File: src/rtl/dcache_mem_stage_ctrl.sv
// rtl/dcache_mem_stage_ctrl.sv - MEM-stage request/stall/response controller in front of the data cache
// Optional hit/miss statistics counters are built only when DCACHE_STAT_EN is defined.
module dcache_mem_stage_ctrl #(
    parameter int ADDR_W  = 32,
    parameter int DATA_W  = 32,
    parameter int TIMEOUT = 255
) (
    input  logic              clk,
    input  logic              reset,
    input  logic              req_valid,
    input  logic              req_read,
    input  logic              req_write,
    input  logic [ADDR_W-1:0] req_addr,
    input  logic [DATA_W-1:0] req_wdata,
    output logic              cache_input_valid,
    output logic [ADDR_W-1:0] cache_addr,
    output logic              cache_mem_read,
    output logic              cache_mem_write,
    output logic [DATA_W-1:0] cache_din,
    input  logic              cache_ready,
    input  logic              cache_output_valid,
    input  logic              cache_hit,
    input  logic [DATA_W-1:0] cache_dout,
    output logic              stall,
    output logic [DATA_W-1:0] rdata,
    output logic              rdata_valid,
    output logic              err_timeout,
    output logic [31:0]       hit_count,
    output logic [31:0]       miss_count
);

    typedef enum logic [1:0] {
        S_IDLE = 2'd0,
        S_BUSY = 2'd1,
        S_RESP = 2'd2
    } state_t;

    // The watchdog compares against the low 8 bits only, matching the 8-bit busy counter.
    localparam logic [7:0] TIMEOUT_CMP = 8'(TIMEOUT);

    state_t            state_q, state_d;
    logic [ADDR_W-1:0] addr_q, addr_d;
    logic [DATA_W-1:0] wdata_q, wdata_d;
    logic              read_q, read_d;
    logic              write_q, write_d;
    logic [7:0]        busy_cnt_q, busy_cnt_d;
    logic [DATA_W-1:0] rdata_q, rdata_d;
    logic              err_q, err_d;

    logic op;
    logic done_hit;
    logic req_is_write;

    assign op           = req_valid && (req_read || req_write);
    assign done_hit     = cache_hit && cache_output_valid;
    // Read wins when both are set, so a write is only a write when read is low.
    assign req_is_write = req_write && !req_read;

    // Next-state and output decode; everything is forced to 0 while reset is asserted.
    always_comb begin
        state_d           = state_q;
        addr_d            = addr_q;
        wdata_d           = wdata_q;
        read_d            = read_q;
        write_d           = write_q;
        busy_cnt_d        = busy_cnt_q;
        rdata_d           = rdata_q;
        err_d             = err_q;
        cache_input_valid = 1'b0;
        cache_addr        = '0;
        cache_mem_read    = 1'b0;
        cache_mem_write   = 1'b0;
        cache_din         = '0;
        stall             = 1'b0;
        rdata             = '0;
        rdata_valid       = 1'b0;
        err_timeout       = 1'b0;
        if (!reset) begin
            err_timeout = err_q;
            case (state_q)
                S_IDLE: begin
                    if (op) begin
                        cache_input_valid = cache_ready;
                        cache_addr        = req_addr;
                        cache_mem_read    = req_read;
                        cache_mem_write   = req_is_write;
                        cache_din         = req_wdata;
                        if (done_hit) begin
                            rdata_valid = 1'b1;
                            rdata       = req_read ? cache_dout : '0;
                        end else begin
                            stall      = 1'b1;
                            addr_d     = req_addr;
                            wdata_d    = req_wdata;
                            read_d     = req_read;
                            write_d    = req_is_write;
                            busy_cnt_d = '0;
                            state_d    = S_BUSY;
                        end
                    end
                end
                S_BUSY: begin
                    // Only the held copy reaches the cache so upstream changes cannot disturb the miss.
                    cache_input_valid = cache_ready;
                    cache_addr        = addr_q;
                    cache_mem_read    = read_q;
                    cache_mem_write   = write_q;
                    cache_din         = wdata_q;
                    stall             = 1'b1;
                    busy_cnt_d        = (busy_cnt_q == 8'hFF) ? busy_cnt_q : busy_cnt_q + 8'd1;
                    if (busy_cnt_q == TIMEOUT_CMP) begin
                        err_d       = 1'b1;
                        err_timeout = 1'b1;
                    end
                    if (done_hit) begin
                        rdata_d = read_q ? cache_dout : '0;
                        state_d = S_RESP;
                    end
                end
                S_RESP: begin
                    rdata_valid = 1'b1;
                    rdata       = rdata_q;
                    addr_d      = '0;
                    wdata_d     = '0;
                    read_d      = 1'b0;
                    write_d     = 1'b0;
                    busy_cnt_d  = '0;
                    rdata_d     = '0;
                    state_d     = S_IDLE;
                end
                default: state_d = S_IDLE;
            endcase
        end
    end

    // State, hold registers, watchdog counter and sticky error flag.
    always_ff @(posedge clk) begin
        if (reset) begin
            state_q    <= S_IDLE;
            addr_q     <= '0;
            wdata_q    <= '0;
            read_q     <= 1'b0;
            write_q    <= 1'b0;
            busy_cnt_q <= '0;
            rdata_q    <= '0;
            err_q      <= 1'b0;
        end else begin
            state_q    <= state_d;
            addr_q     <= addr_d;
            wdata_q    <= wdata_d;
            read_q     <= read_d;
            write_q    <= write_d;
            busy_cnt_q <= busy_cnt_d;
            rdata_q    <= rdata_d;
            err_q      <= err_d;
        end
    end

`ifdef DCACHE_STAT_EN
    logic        hit_inc;
    logic        miss_inc;
    logic [31:0] hit_cnt_q;
    logic [31:0] miss_cnt_q;

    assign hit_inc  = !reset && (state_q == S_IDLE) && op && done_hit;
    assign miss_inc = !reset && (state_q == S_IDLE) && op && !done_hit;

    // Free-running wrap-around hit/miss statistics.
    always_ff @(posedge clk) begin
        if (reset) begin
            hit_cnt_q  <= '0;
            miss_cnt_q <= '0;
        end else begin
            if (hit_inc)  hit_cnt_q  <= hit_cnt_q + 32'd1;
            if (miss_inc) miss_cnt_q <= miss_cnt_q + 32'd1;
        end
    end

    assign hit_count  = hit_cnt_q;
    assign miss_count = miss_cnt_q;
`else
    assign hit_count  = '0;
    assign miss_count = '0;
`endif

endmodule

File: config.mk
export PLATFORM = asap7
export DESIGN_NAME = dcache_mem_stage_ctrl
export DESIGN_NICKNAME = d
export VERILOG_FILES = /design/src/rtl/dcache_mem_stage_ctrl.sv
export SDC_FILE = /design/constraint.sdc
export NUM_CORES = 1
export LEC_CHECK = 0
export BUFFER_PORTS_ARGS = -buffer_cell BUFx2_ASAP7_75t_R
export CORE_UTILIZATION = 35
export CORNER = TC
export DETAILED_ROUTE_END_ITERATION = 7
export PLACE_DENSITY_LB_ADDON = 0.3
export SLEW_MARGIN = 20
export SYNTH_ARGS = -nofsm -noshare
export SYNTH_HDL_FRONTEND = slang
export SYNTH_SLANG_ARGS = --single-unit
File: constraint.sdc
# times in ps, capacitances in fF
create_clock -name clk -period 680 [get_ports clk]
set_clock_uncertainty 5 [all_clocks]
set_input_delay 136 -clock clk [delete_from_list [all_inputs] [get_ports clk]]
set_output_delay 136 -clock clk [all_outputs]
set_load 1 [all_outputs]
# == Yosys cells after proc, flatten, opt, wreduce, memory -nomap -nowiden ==
# Index checks and enable logic that the tools add are counted.
# word_totals
ramBits,0
latch_bits,0
inputBits,104
out_inout_bits,166
rom_bits,0
elab_cells,83
n_memories,0
register_bits,109
# classes
div,0
n_mul,0
n_lt_le_gt_ge,0
n_shift,0
bitwise_logic,0
n_eq_ne,7
muxes,54
addsub,1
n_reduce_logical,13
# op_table
operator,count
two-way mux 32 bit,14
case mux 32 bit (2 select lines),6
two-way mux 8 bit,3
case mux 8 bit (3 select lines),1
two-way mux 1 bit,19
case mux 1 bit (2 select lines),7
"adder 8 x 1 -> 8 bit, second input constant",1
"equality test 8 bit, second input constant",1
"!= test 2 bit, second input constant",4
two-way mux 2 bit,3
AND reduction 3 bit,2
case mux 2 bit (2 select lines),1
AND reduction 4 bit,1
nonzero test 2 bit,2
logical AND 1 bit,3
nonzero test 3 bit,1
"equality test 2 x 1 -> 1 bit, second input constant",1
"equality test 2 bit, second input constant",1
logical NOT 2 bit,1
AND reduction 2 bit,1
logical NOT 1 bit,1
logical OR 1 bit,1

# == Logic depth before layout (Yosys ltp) ==
# Gate-level depths: netlist of the first run.
# depth
ltp_word,5
mapped_depth,7
ltp_nobuf,4

# == Worst setup path after synthesis of the first run ==
# No wires, ideal clock.
# synth_timing
path_type,input-to-output
from,input port reset
to,output port cache_addr[14]
n_path_buf,3
arrival_ps,317.0
slack_ps,222.0
required_ps,539.0
path_stages,6
cell_sequence,BUFx2 -> INVx1 -> AND3x1 -> BUFx2 -> BUFx2 -> AO32x1
# synth_between
elab_chain_len,1
# synth_lines
item,line_no,rtl
from (decl),9,"input logic reset,"
two-way mux 32 bit,78,if (!reset) begin
to (decl),16,"output logic [ADDR_W-1:0] cache_addr,"
# Every way passes these cells.

# == Worst setup path in the final report of the first run ==
# layout_timing
from,register state_q[1]
to,output port err_timeout
# layout_between
elab_chain_len,3
# layout_lines
item,line_no,rtl
from (decl),41,"state_t state_q, state_d;"
from (signal assigned),148,state_q <= state_d;
equality test 2 x 1 -> 1 bit,80,case (state_q)
two-way mux 1 bit,80,
two-way mux 1 bit,78,
to (decl),27,"output logic err_timeout,"
# Every way passes these cells.

==> results of run 1 <==
cell type report:
type | count | area [µm²] | area share
inverters | 79 | 3.48 | 0.0345
flip-flops and latches | 109 | 31.8 | 0.315
clock buffers | 9 | 0.919 | 0.00909
well taps | 116 | 3.38 | 0.0335
multi-input cells | 397 | 41.7 | 0.412
tie cells | 64 | 2.80 | 0.0277
repair buffers | 216 | 16.1 | 0.159
clock inverters | 6 | 0.904 | 0.00895
metrics by stage:
stage	worst slack, ps	hold WS [ps]	instance area, µm²	util
after detailed placement	147	48.0	98.9	0.402
after floorplan	222	48.0	89.9	-
after global placement	150	46.4	98.9	0.402
after global routing	66.3	50.4	101	0.411
final	85.9	47.6	101	0.411
after CTS	90.6	47.7	101	0.409
cells by family after synthesis:
group / Yosys count
AO/OA/AOI/OAI: 220
XOR/XNOR: 1
buffers and inverters: 218
flip-flops: 109
other: 1
AND/OR/NAND/NOR: 176
critical path: stages, from the launching register on:
cell	delay, ps
DFFHQNx1_ASAP7_75t_R	83
BUFx3_ASAP7_75t_R	53
INVx1_ASAP7_75t_R	57
BUFx3_ASAP7_75t_R	53
OR5x2_ASAP7_75t_R	73
AOI21x1_ASAP7_75t_R	21
BUFx2_ASAP7_75t_R	31
sequential cells by signal, indices dropped and copies added, names as in the netlist:
| register | flops |
|---|---|
| wdata_q | 32 |
| rdata_q | 32 |
| state_q | 2 |
| err_q | 1 |
| read_q | 1 |
| addr_q | 32 |
| busy_cnt_q | 8 |
| write_q | 1 |
power by group:
group / internal [µW] / leakage (µW) / total (µW) / switching, µW
registers: 198 / 0.0241 / 201 / 2.83
clock network: 30.7 / 0.00197 / 102 / 71.0
logic: 26.6 / 0.0634 / 64.5 / 37.9
total: 256 / 0.0895 / 368 / 112
layout by cell type, fill, tap and decap left out:
cell type,count
AOI221x1_ASAP7_75t_R,1
INVx2_ASAP7_75t_R,2
INVx6_ASAP7_75t_R,2
NAND2x1_ASAP7_75t_R,37
INVx5_ASAP7_75t_R,1
INVx3_ASAP7_75t_R,1
BUFx4_ASAP7_75t_R,9
AOI21x1_ASAP7_75t_R,36
BUFx6f_ASAP7_75t_R,3
AND5x1_ASAP7_75t_R,1
DFFHQNx1_ASAP7_75t_R,109
AOI211x1_ASAP7_75t_R,2
AO22x1_ASAP7_75t_R,1
OA21x2_ASAP7_75t_R,4
AND2x2_ASAP7_75t_R,44
XOR2x2_ASAP7_75t_R,1
AO32x1_ASAP7_75t_R,159
OAI21x1_ASAP7_75t_R,6
AO21x1_ASAP7_75t_R,5
AND4x1_ASAP7_75t_R,5
TIELOx1_ASAP7_75t_R,64
INVx1_ASAP7_75t_R,77
INVx8_ASAP7_75t_R,1
OR5x2_ASAP7_75t_R,1
AO31x2_ASAP7_75t_R,1
CKINVDCx6p67_ASAP7_75t_R,1
AND3x1_ASAP7_75t_R,7
BUFx3_ASAP7_75t_R,9
OR3x1_ASAP7_75t_R,37
BUFx2_ASAP7_75t_R,204
OR5x1_ASAP7_75t_R,3
OR2x2_ASAP7_75t_R,3
AO21x2_ASAP7_75t_R,1
OR4x1_ASAP7_75t_R,1
NOR2x1_ASAP7_75t_R,36
NOR3x1_ASAP7_75t_R,1
OA211x2_ASAP7_75t_R,4
metal layers:
layer  wire length, µm  global-route usage  vias to the layer above
M6                   0                   0                        0
M3                 979               0.145                      629
M1                   -                   -                     2816
M4                 375              0.0586                      126
M5                  92              0.0242                        0
M7                   0                   0                        -
M2                 820               0.182                     3922
worst max path at each step:
stage                    start             end  slack [ps]  cells past startpoint
floorplan                reset  cache_addr[14]         222                      6
global placement      req_read   cache_din[19]         150                      6
detailed placement    req_read   cache_din[10]         147                      6
CTS                 state_q[1]     err_timeout          91                      6
global route        state_q[1]     err_timeout          66                      6
finish              state_q[1]     err_timeout          86                      6
==> key figures, run 1 <==
Logic synthesis
  • Count of different cell masters after synthesis: 30
  • Fraction of the mapped netlist area in adder cells: 0
  • Mean area per synthesized cell: 0.120 µm²
  • Netlist area before placement: 87.2 µm²
  • Simple logic cell fraction of the synthesized area: 0.180
  • Leading area contributor after synthesis: DFFHQNx1_ASAP7_75t_R
  • Xor/xnor cell area share of the yosys netlist: 0.00184
  • Synthesized-area fraction occupied by ao, oa, aoi and oai cells: 0.296
  • Synthesis warning total: 1
  • Cells after synthesis: 725
  • Most area-consuming cells after synthesis: DFFHQNx1_ASAP7_75t_R, AO32x1_ASAP7_75t_R, BUFx2_ASAP7_75t_R
  • Largest family of logic cells by synthesized area: compound AO/OA/AOI/OAI gates
  • Flip-flop cell with the highest count after synthesis: DFFHQNx1_ASAP7_75t_R
  • Share of the synthesized area in the top cell type: 0.365
  • Leading post-synthesis cells by instance count: AO32x1_ASAP7_75t_R, BUFx2_ASAP7_75t_R, DFFHQNx1_ASAP7_75t_R
  • Most numerous cell in the Yosys netlist: AO32x1_ASAP7_75t_R
  • Total of flip-flops plus latches after synthesis: 109
  • Sequential area share after synthesis: 0.365
  • Share of flip-flops with an asynchronous set or reset: 0

Clock network
  • Number of clock buffers inserted by TritonCTS: 9
  • H-Tree Level Count: 3
  • Number of clock sinks seen by CTS: 109
  • Clk root buf: BUFx4_ASAP7_75t_R
  • Clock slew at the register clock pins of the worst setup and hold paths: 34 ps
  • Max Buffers Root-to-Sink: 2
  • TritonCTS clock tree: built
  • Clock latency of the later-clocked register in the worst-skew pair: 68 ps
  • CTS resizes: 0
  • Count of hold-fix buffers inserted at cts: 0
  • Post CTS Setup Buffer Count: 0

STA
  • Max-Slew Margin vs Limit: 0.261
  • Total negative slack: 0 ps
  • Maximum operating frequency: 1.68 GHz
  • Hold Fails Final Rpt: 0
  • Setup violators final: 0
  • Ratio of final minimum period to clock period: 0.874
  • Slew @ Worst Pin: 237 ps
  • Final slew viol count: 0
  • Clock period minus final worst setup slack: 594 ps
  • Setup repair after global routing missed its margin: no

Setup path
  • Setup crit end kind: primary output
  • Crit-path max FO: 29
  • Worst setup SP type: flip-flop
  • Worst R2R Setup Slack: 249 ps
  • Worst R2R Path Depth: 6
  • Worst flop-to-flop path startpoint: state_q[0]
  • Critical Setup Path Class: reg -> out
  • Data required time of the critical path: 539 ps
  • Worst flop-to-flop path endpoint: rdata_q[21]
  • Crit path arrival time: 453 ps

Placement
  • Dpl hpwl: 1.52 mm
  • GPL Wtd Cong: 0.543
  • Cell total after placement: 979
  • Quantity of I/O buffers inserted on ports: 205

Die
  • Floorplan core area: 246 µm²
  • Initial standard-cell utilization of the core: 0.354
  • Total die area: 316 µm²
  • Height of the chip: 17.8 µm
  • Number of ports placed on the die boundary: 270
  • Die extent in x: 17.8 µm
  • Total number of placement rows: 58

Drt
  • Routed wire length: 2.27 mm
  • Total number of vias: 7493
  • Post-DR vias/cell: 7.52
  • Number of detailed-route iterations in the first pass: 5
  • Number of routed nets with antenna violations: 0
  • DR iter-0 viols: 211
  • DRC violation count after routing: 0
  • Routed WL per cell: 2.28 µm

Finish
  • # fillers: 1306
  • Final cell count without fillers: 996
  • Fraction of layout cells with a size suffix above 1: 0.332
  • Area overhead of the layout relative to synthesis: 15.9%
  • Net count reported at finish: 980
  • Antenna fix cells: 0

Worst hold path
  • Count of cells along the worst hold path: 1
  • Hold-critical path endpoint: err_q
  • Path category of the worst min-delay check: reg -> reg
  • Startpoint of the lowest-slack hold path: err_q

GRT
  • First-pass GRT wire length: 3.45 mm
  • Largest net degree at the start of global routing: 88
  • Number of global-route vias before repair: 6787
  • Overflow left after global routing: 0
  • Overall fraction of global-route tracks in use: 0.0826

Power
  • Worst voltage drop across the vdd grid: 1.30 mV
  • Power Total: 368 µW
  • Static leakage: 0.0895 µW
  • Power per standard cell area: 3640 mW/mm²

Job
  • Number of max-cap violations: 0

Outcome
  • Outcome: complete, no violations
Note: power is estimated with default switching activity, not from simulation.
==> run 2: changes to the inputs <==
--- a/config.mk
+++ b/config.mk
@@ -6,7 +6,9 @@
 export NUM_CORES = 1
 export LEC_CHECK = 0
 export BUFFER_PORTS_ARGS = -buffer_cell BUFx2_ASAP7_75t_R
-export CORE_UTILIZATION = 35
+export CELL_PAD_IN_SITES_DETAIL_PLACEMENT = 1
+export CELL_PAD_IN_SITES_GLOBAL_PLACEMENT = 2
+export CORE_UTILIZATION = 32
 export CORNER = TC
 export DETAILED_ROUTE_END_ITERATION = 7
 export PLACE_DENSITY_LB_ADDON = 0.3
==> run 2 against run 1 <==
Net effect: critical path type unchanged; global-route usage is essentially flat; total power grew 4.5%; sequential power is essentially flat; die area grew 8.3%; maximum frequency grew 1.8%; largest power group unchanged; core utilization shrank 2.8 points; critical endpoint is now rdata[29]; worst hold slack gained 1.5 ps.
==> key figures, run 2 (same netlist as run 1, synthesis figures left out) <==
Outcome
  • Outcome: complete, no violations

Drt
  • Amount of wire on M4 after detailed routing: 361 µm
  • Routed length on M2: 923 µm
  • Number of routed nets with antenna violations: 0
  • M3 wirelength from detailed routing: 1.04 mm
  • Total number of vias: 7406
  • Routed WL per cell: 2.45 µm
  • Routed wire length: 2.45 mm
  • Post-DR vias/cell: 7.40
  • DRC violation count after routing: 0
  • Number of detailed-route iterations in the first pass: 4
  • DR iter-0 viols: 293

Setup path
  • Critical Path Max Stage Delay: 114 ps
  • Crit path arrival time: 443 ps
  • Master of the slowest instance on the critical path: AND4x1_ASAP7_75t_R
  • Data required time of the critical path: 539 ps
  • Most repeated library cell on the critical path: AND2x2_ASAP7_75t_R
  • Cells along the critical path: BUFx3 -> AND2x2 -> AND4x1 -> AO32x1 -> AND2x2 -> BUFx2
  • Critical Setup Path Class: reg -> out
  • Critical path buffers and inverters: 2
  • Setup crit end kind: primary output
  • Crit-path max FO: 38
  • Worst setup SP type: flip-flop
  • Cell family contributing the most delay on the critical path: simple AND/OR/NAND/NOR gates

Power
  • Combinational Power Share: 0.169
  • Net switching fraction of the power: 0.295
  • Power per standard cell area: 3770 mW/mm²
  • Sequential cell fraction of total power: 0.524
  • Clock network power share: 0.307
  • Int Power: 271 µW
  • Worst voltage drop across the vdd grid: 1.51 mV
  • Net switching component of the power: 113 µW
  • Static leakage: 0.0901 µW

Placement
  • GPL Wtd Cong: 0.539
  • Dpl hpwl: 1.61 mm
  • Quantity of I/O buffers inserted on ports: 205
  • Cell total after placement: 983
  • Dpl cell area: 99.0 µm²

STA
  • Clock period minus final worst setup slack: 584 ps
  • Max-Slew Margin vs Limit: 0.0560
  • Maximum operating frequency: 1.71 GHz
  • Hold Fails Final Rpt: 0
  • Slew @ Worst Pin: 302 ps
  • Ratio of final minimum period to clock period: 0.858
  • Total negative slack: 0 ps
  • Final slew viol count: 0
  • Setup repair after global routing missed its margin: no
  • Setup violators final: 0

Clock network
  • Count of hold-fix buffers inserted at cts: 0
  • Clock latency of the later-clocked register in the worst-skew pair: 68 ps
  • Number of clock sinks seen by CTS: 109
  • Post CTS Setup Buffer Count: 0
  • H-Tree Level Count: 3
  • Max Buffers Root-to-Sink: 2
  • Clk root buf: BUFx4_ASAP7_75t_R
  • TritonCTS clock tree: built
  • CTS resizes: 0
  • Number of clock buffers inserted by TritonCTS: 9
  • Clock slew at the register clock pins of the worst setup and hold paths: 33 ps

GRT
  • Overall fraction of global-route tracks in use: 0.0830
  • Largest net degree at the start of global routing: 88
  • Number of global-route vias before repair: 6965
  • First-pass GRT wire length: 3.71 mm
  • Overflow left after global routing: 0

Finish
  • Fraction of layout cells with a size suffix above 1: 0.333
  • Area overhead of the layout relative to synthesis: 16.9%
  • Most common library cell in the layout ignoring fill and taps: BUFx2_ASAP7_75t_R
  • Post-route cell area: 102 µm²
  • Most used cells in the layout excluding fill and tap cells: BUFx2_ASAP7_75t_R, AO32x1_ASAP7_75t_R, DFFHQNx1_ASAP7_75t_R, INVx1_ASAP7_75t_R, TIELOx1_ASAP7_75t_R
  • Final cell count without fillers: 1001
  • Post-layout utilization of the core: 0.382
  • # fillers: 1720
  • Net count reported at finish: 980
  • Antenna fix cells: 0
  • Largest registers ranked by flip-flop count: addr_q (32), rdata_q (32), wdata_q (32)

Die
  • Initial standard-cell utilization of the core: 0.327
  • Total number of placement rows: 60
  • Number of ports placed on the die boundary: 270
  • Die extent in x: 18.5 µm
  • Floorplan core area: 267 µm²
  • Total die area: 342 µm²
  • Height of the chip: 18.5 µm

Job
  • Number of max-cap violations: 0

Worst hold path
  • Path category of the worst min-delay check: reg -> reg
[run 2: changes by cell type in the layout (fill, tap and decap cells not counted), sizes merged]
cell	previous run	this run
CKINVDC	1	3
BUF	225	227
INV	84	81
[run 2: layout make-up]
class	count	area [µm²]	area share
Sequential cell	109	31.8	0.312
Timing Repair Buffer	216	16.1	0.158
Tap cell	120	3.50	0.0343
Tie cell	64	2.80	0.0275
Inverter	79	3.48	0.0342
Clock inverter	5	1.20	0.0117
Clock buffer	11	1.43	0.0140
Multi-Input combinational cell	397	41.7	0.409
[run 2: routing by layer]
layer	global-route usage	share of wire
M2	0.192	0.38
M3	0.142	0.42
M4	0.0468	0.15
M5	0.0308	0.051
M6	0	0
M7	0	0
[run 2: per-stage QoR]
step,hold slack [ps],power (µW),worst slack (ps)
floorplan,48.0,259,222
global placement,50.1,275,131
detailed placement,50.5,274,131
CTS,49.7,387,96.4
global route,50.9,396,73.9
finish,49.2,384,96.3
[run 2: worst paths after layout]
check                                start        end  slack, ps  depth (start not counted)
worst max register to register  state_q[0]  addr_q[6]        251                          5
worst min register to register       err_q      err_q         49                          1
worst max-delay path            state_q[1]  rdata[29]         96                          6
worst min-delay path                 err_q      err_q         49                          1
[run 2: power by group through the flow]
stage | Combinational (µW) | Sequential (µW) | Clock, µW
2_1_floorplan | 49.4 | 210 | 0
3_3_place_gp | 64.8 | 210 | 0
3_5_place_dp | 64.6 | 210 | 0
4_1_cts | 64.8 | 201 | 121
5_1_grt | 69.1 | 202 | 126
6_report | 64.8 | 201 | 118
==> run 3: changes to the inputs <==
--- a/config.mk
+++ b/config.mk
@@ -12,6 +12,7 @@
 export CORNER = TC
 export DETAILED_ROUTE_END_ITERATION = 7
 export PLACE_DENSITY_LB_ADDON = 0.3
+export REMOVE_ABC_BUFFERS = 1
 export SLEW_MARGIN = 20
 export SYNTH_ARGS = -nofsm -noshare
 export SYNTH_HDL_FRONTEND = slang
==> run 3 against run 2 <==
Net effect: worst setup slack better by 53 ps; global-route usage is 0.18 points lower; largest power group unchanged; wire length is 1.6% lower; critical endpoint is now cache_addr[31]; worst hold slack worse by 0.89 ps; register-to-register slack better by 33 ps; total power is 0.12% lower.
==> key figures, run 3 (same netlist as run 1, synthesis figures left out) <==
Drt
  • DRC violation count after routing: 0
  • Routed wire length: 2.41 mm
  • Number of routed nets with antenna violations: 0
  • Routed WL per cell: 2.41 µm
  • Amount of wire on M4 after detailed routing: 395 µm
  • Total number of vias: 7348
  • Number of detailed-route iterations in the first pass: 4
  • Routed length on M2: 910 µm
  • M3 wirelength from detailed routing: 991 µm
  • Post-DR vias/cell: 7.36
  • DR iter-0 viols: 212

Die
  • Floorplan core area: 267 µm²
  • Initial standard-cell utilization of the core: 0.327
  • Total die area: 342 µm²
  • Number of ports placed on the die boundary: 270
  • Die extent in x: 18.5 µm
  • Height of the chip: 18.5 µm
  • Total number of placement rows: 60

STA
  • Setup violators final: 0
  • Maximum operating frequency: 1.89 GHz
  • Ratio of final minimum period to clock period: 0.780
  • Slew @ Worst Pin: 237 ps
  • Setup repair after global routing missed its margin: no
  • Worst Hold Margin: 48.3 ps
  • Hold Fails Final Rpt: 0
  • Max-Slew Margin vs Limit: 0.260
  • Clock period minus final worst setup slack: 530 ps
  • Final slew viol count: 0
  • Total negative slack: 0 ps

Clock network
  • Max Buffers Root-to-Sink: 2
  • Number of clock sinks seen by CTS: 109
  • H-Tree Level Count: 3
  • Clock slew at the register clock pins of the worst setup and hold paths: 33 ps
  • Post CTS Setup Buffer Count: 0
  • Clk root buf: BUFx4_ASAP7_75t_R
  • TritonCTS clock tree: built
  • Clock latency of the later-clocked register in the worst-skew pair: 68 ps
  • CTS resizes: 0
  • Number of clock buffers inserted by TritonCTS: 9
  • Count of hold-fix buffers inserted at cts: 0

Power
  • Net switching component of the power: 113 µW
  • Net switching fraction of the power: 0.295
  • Int Power: 271 µW
  • Sequential cell fraction of total power: 0.525
  • Worst voltage drop across the vdd grid: 1.40 mV
  • Power Total: 384 µW
  • Clock network power share: 0.307
  • Static leakage: 0.0896 µW
  • Combinational Power Share: 0.168
  • Power per standard cell area: 3790 mW/mm²

Finish
  • Post-route cell area: 101 µm²
  • Largest registers ranked by flip-flop count: addr_q (32), rdata_q (32), wdata_q (32)
  • Final cell count without fillers: 999
  • Fraction of layout cells with a size suffix above 1: 0.331
  • Area overhead of the layout relative to synthesis: 16.0%
  • # fillers: 1744
  • Most used cells in the layout excluding fill and tap cells: BUFx2_ASAP7_75t_R, AO32x1_ASAP7_75t_R, DFFHQNx1_ASAP7_75t_R, INVx1_ASAP7_75t_R, TIELOx1_ASAP7_75t_R
  • Antenna fix cells: 0
  • Net count reported at finish: 978
  • Most common library cell in the layout ignoring fill and taps: BUFx2_ASAP7_75t_R

Job
  • Number of max-cap violations: 0

Setup path
  • Critical Setup Path Class: reg -> out
  • Setup crit end kind: primary output
  • Worst setup SP type: flip-flop
  • Master of the slowest instance on the critical path: BUFx3_ASAP7_75t_R
  • Worst flop-to-flop path startpoint: state_q[0]
  • Critical path buffers and inverters: 4
  • Data required time of the critical path: 539 ps
  • Worst R2R Setup Slack: 284 ps
  • Cells along the critical path: BUFx3 -> INVx2 -> BUFx3 -> AND2x2 -> AO21x1 -> BUFx2
  • Crit path arrival time: 389 ps
  • Cell family contributing the most delay on the critical path: buffers and inverters
  • Worst R2R Path Depth: 6
  • Crit-path max FO: 60
  • Worst flop-to-flop path endpoint: rdata_q[14]
  • Most repeated library cell on the critical path: BUFx3_ASAP7_75t_R
  • Critical Path Max Stage Delay: 64 ps

Placement
  • Dpl hpwl: 1.62 mm
  • GPL Wtd Cong: 0.545
  • Cell total after placement: 983
  • Dpl cell area: 99.1 µm²
  • Quantity of I/O buffers inserted on ports: 205

GRT
  • Largest net degree at the start of global routing: 88
  • Overflow left after global routing: 0
  • Grt M3 use: 0.136
  • Global-route M2 utilization: 0.186
  • Number of global-route vias before repair: 6891
  • Most crowded layer after global routing: M2
  • Global routing usage on M4: 0.0542
  • Overall fraction of global-route tracks in use: 0.0812
  • First-pass GRT wire length: 3.67 mm

Worst hold path
  • Startpoint of the lowest-slack hold path: err_q
  • Hold-critical path endpoint: err_q
  • Count of cells along the worst hold path: 1
  • Path category of the worst min-delay check: reg -> reg

Outcome
  • Outcome: complete, no violations
[run 3: cell count changes in the layout (fill, tap and decap cells not counted), sizes merged]
| cell | delta |
|---|---|
| BUF | -2 |
| INV | +3 |
| CKINVDC | -3 |
[run 3: layer usage]
metal  part of all wire  up-vias
M7                    0        -
M6                    0        0
M5                0.046        2
M4                 0.16      149
M3                 0.41      575
M2                 0.38     3809
M1                    -     2813
[run 3: final cells by class]
class,count,area [µm²],share of cell area
clock buffer,11,1.43,0.0141
clock inverter,5,0.598,0.00591
inverter,79,3.48,0.0345
timing repair buffer,214,15.9,0.157
tie,64,2.80,0.0277
tap,120,3.50,0.0346
multi-input combinational,397,41.7,0.412
sequential,109,31.8,0.314
[run 3: power groups by stage]
stage | Sequential [µW] | Clock (µW) | Combinational, µW
3_5_place_dp | 210 | 0 | 64.7
5_1_grt | 202 | 126 | 68.6
6_report | 201 | 118 | 64.6
4_1_cts | 201 | 121 | 65.0
2_1_floorplan | 211 | 0 | 33.3
3_3_place_gp | 210 | 0 | 64.7
[run 3: worst max path at each step]
| stage | start | to | slack, ps | depth (start not counted) |
|---|---|---|---|---|
| floorplan | reset | cache_addr[0] | 0.01 | 3 |
| global placement | cache_output_valid | rdata[7] | 160 | 6 |
| detailed placement | cache_output_valid | rdata[9] | 159 | 6 |
| CTS | state_q[0] | cache_addr[31] | 133 | 6 |
| global route | state_q[0] | cache_addr[31] | 128 | 6 |
| finish | state_q[0] | cache_addr[31] | 150 | 6 |
[run 3: per-stage QoR]
stage | util | worst slack (ps)
finish | 0.379 | 150
global placement | 0.371 | 160
global route | 0.379 | 128
detailed placement | 0.371 | 159
CTS | 0.379 | 133
floorplan | - | 0.0111
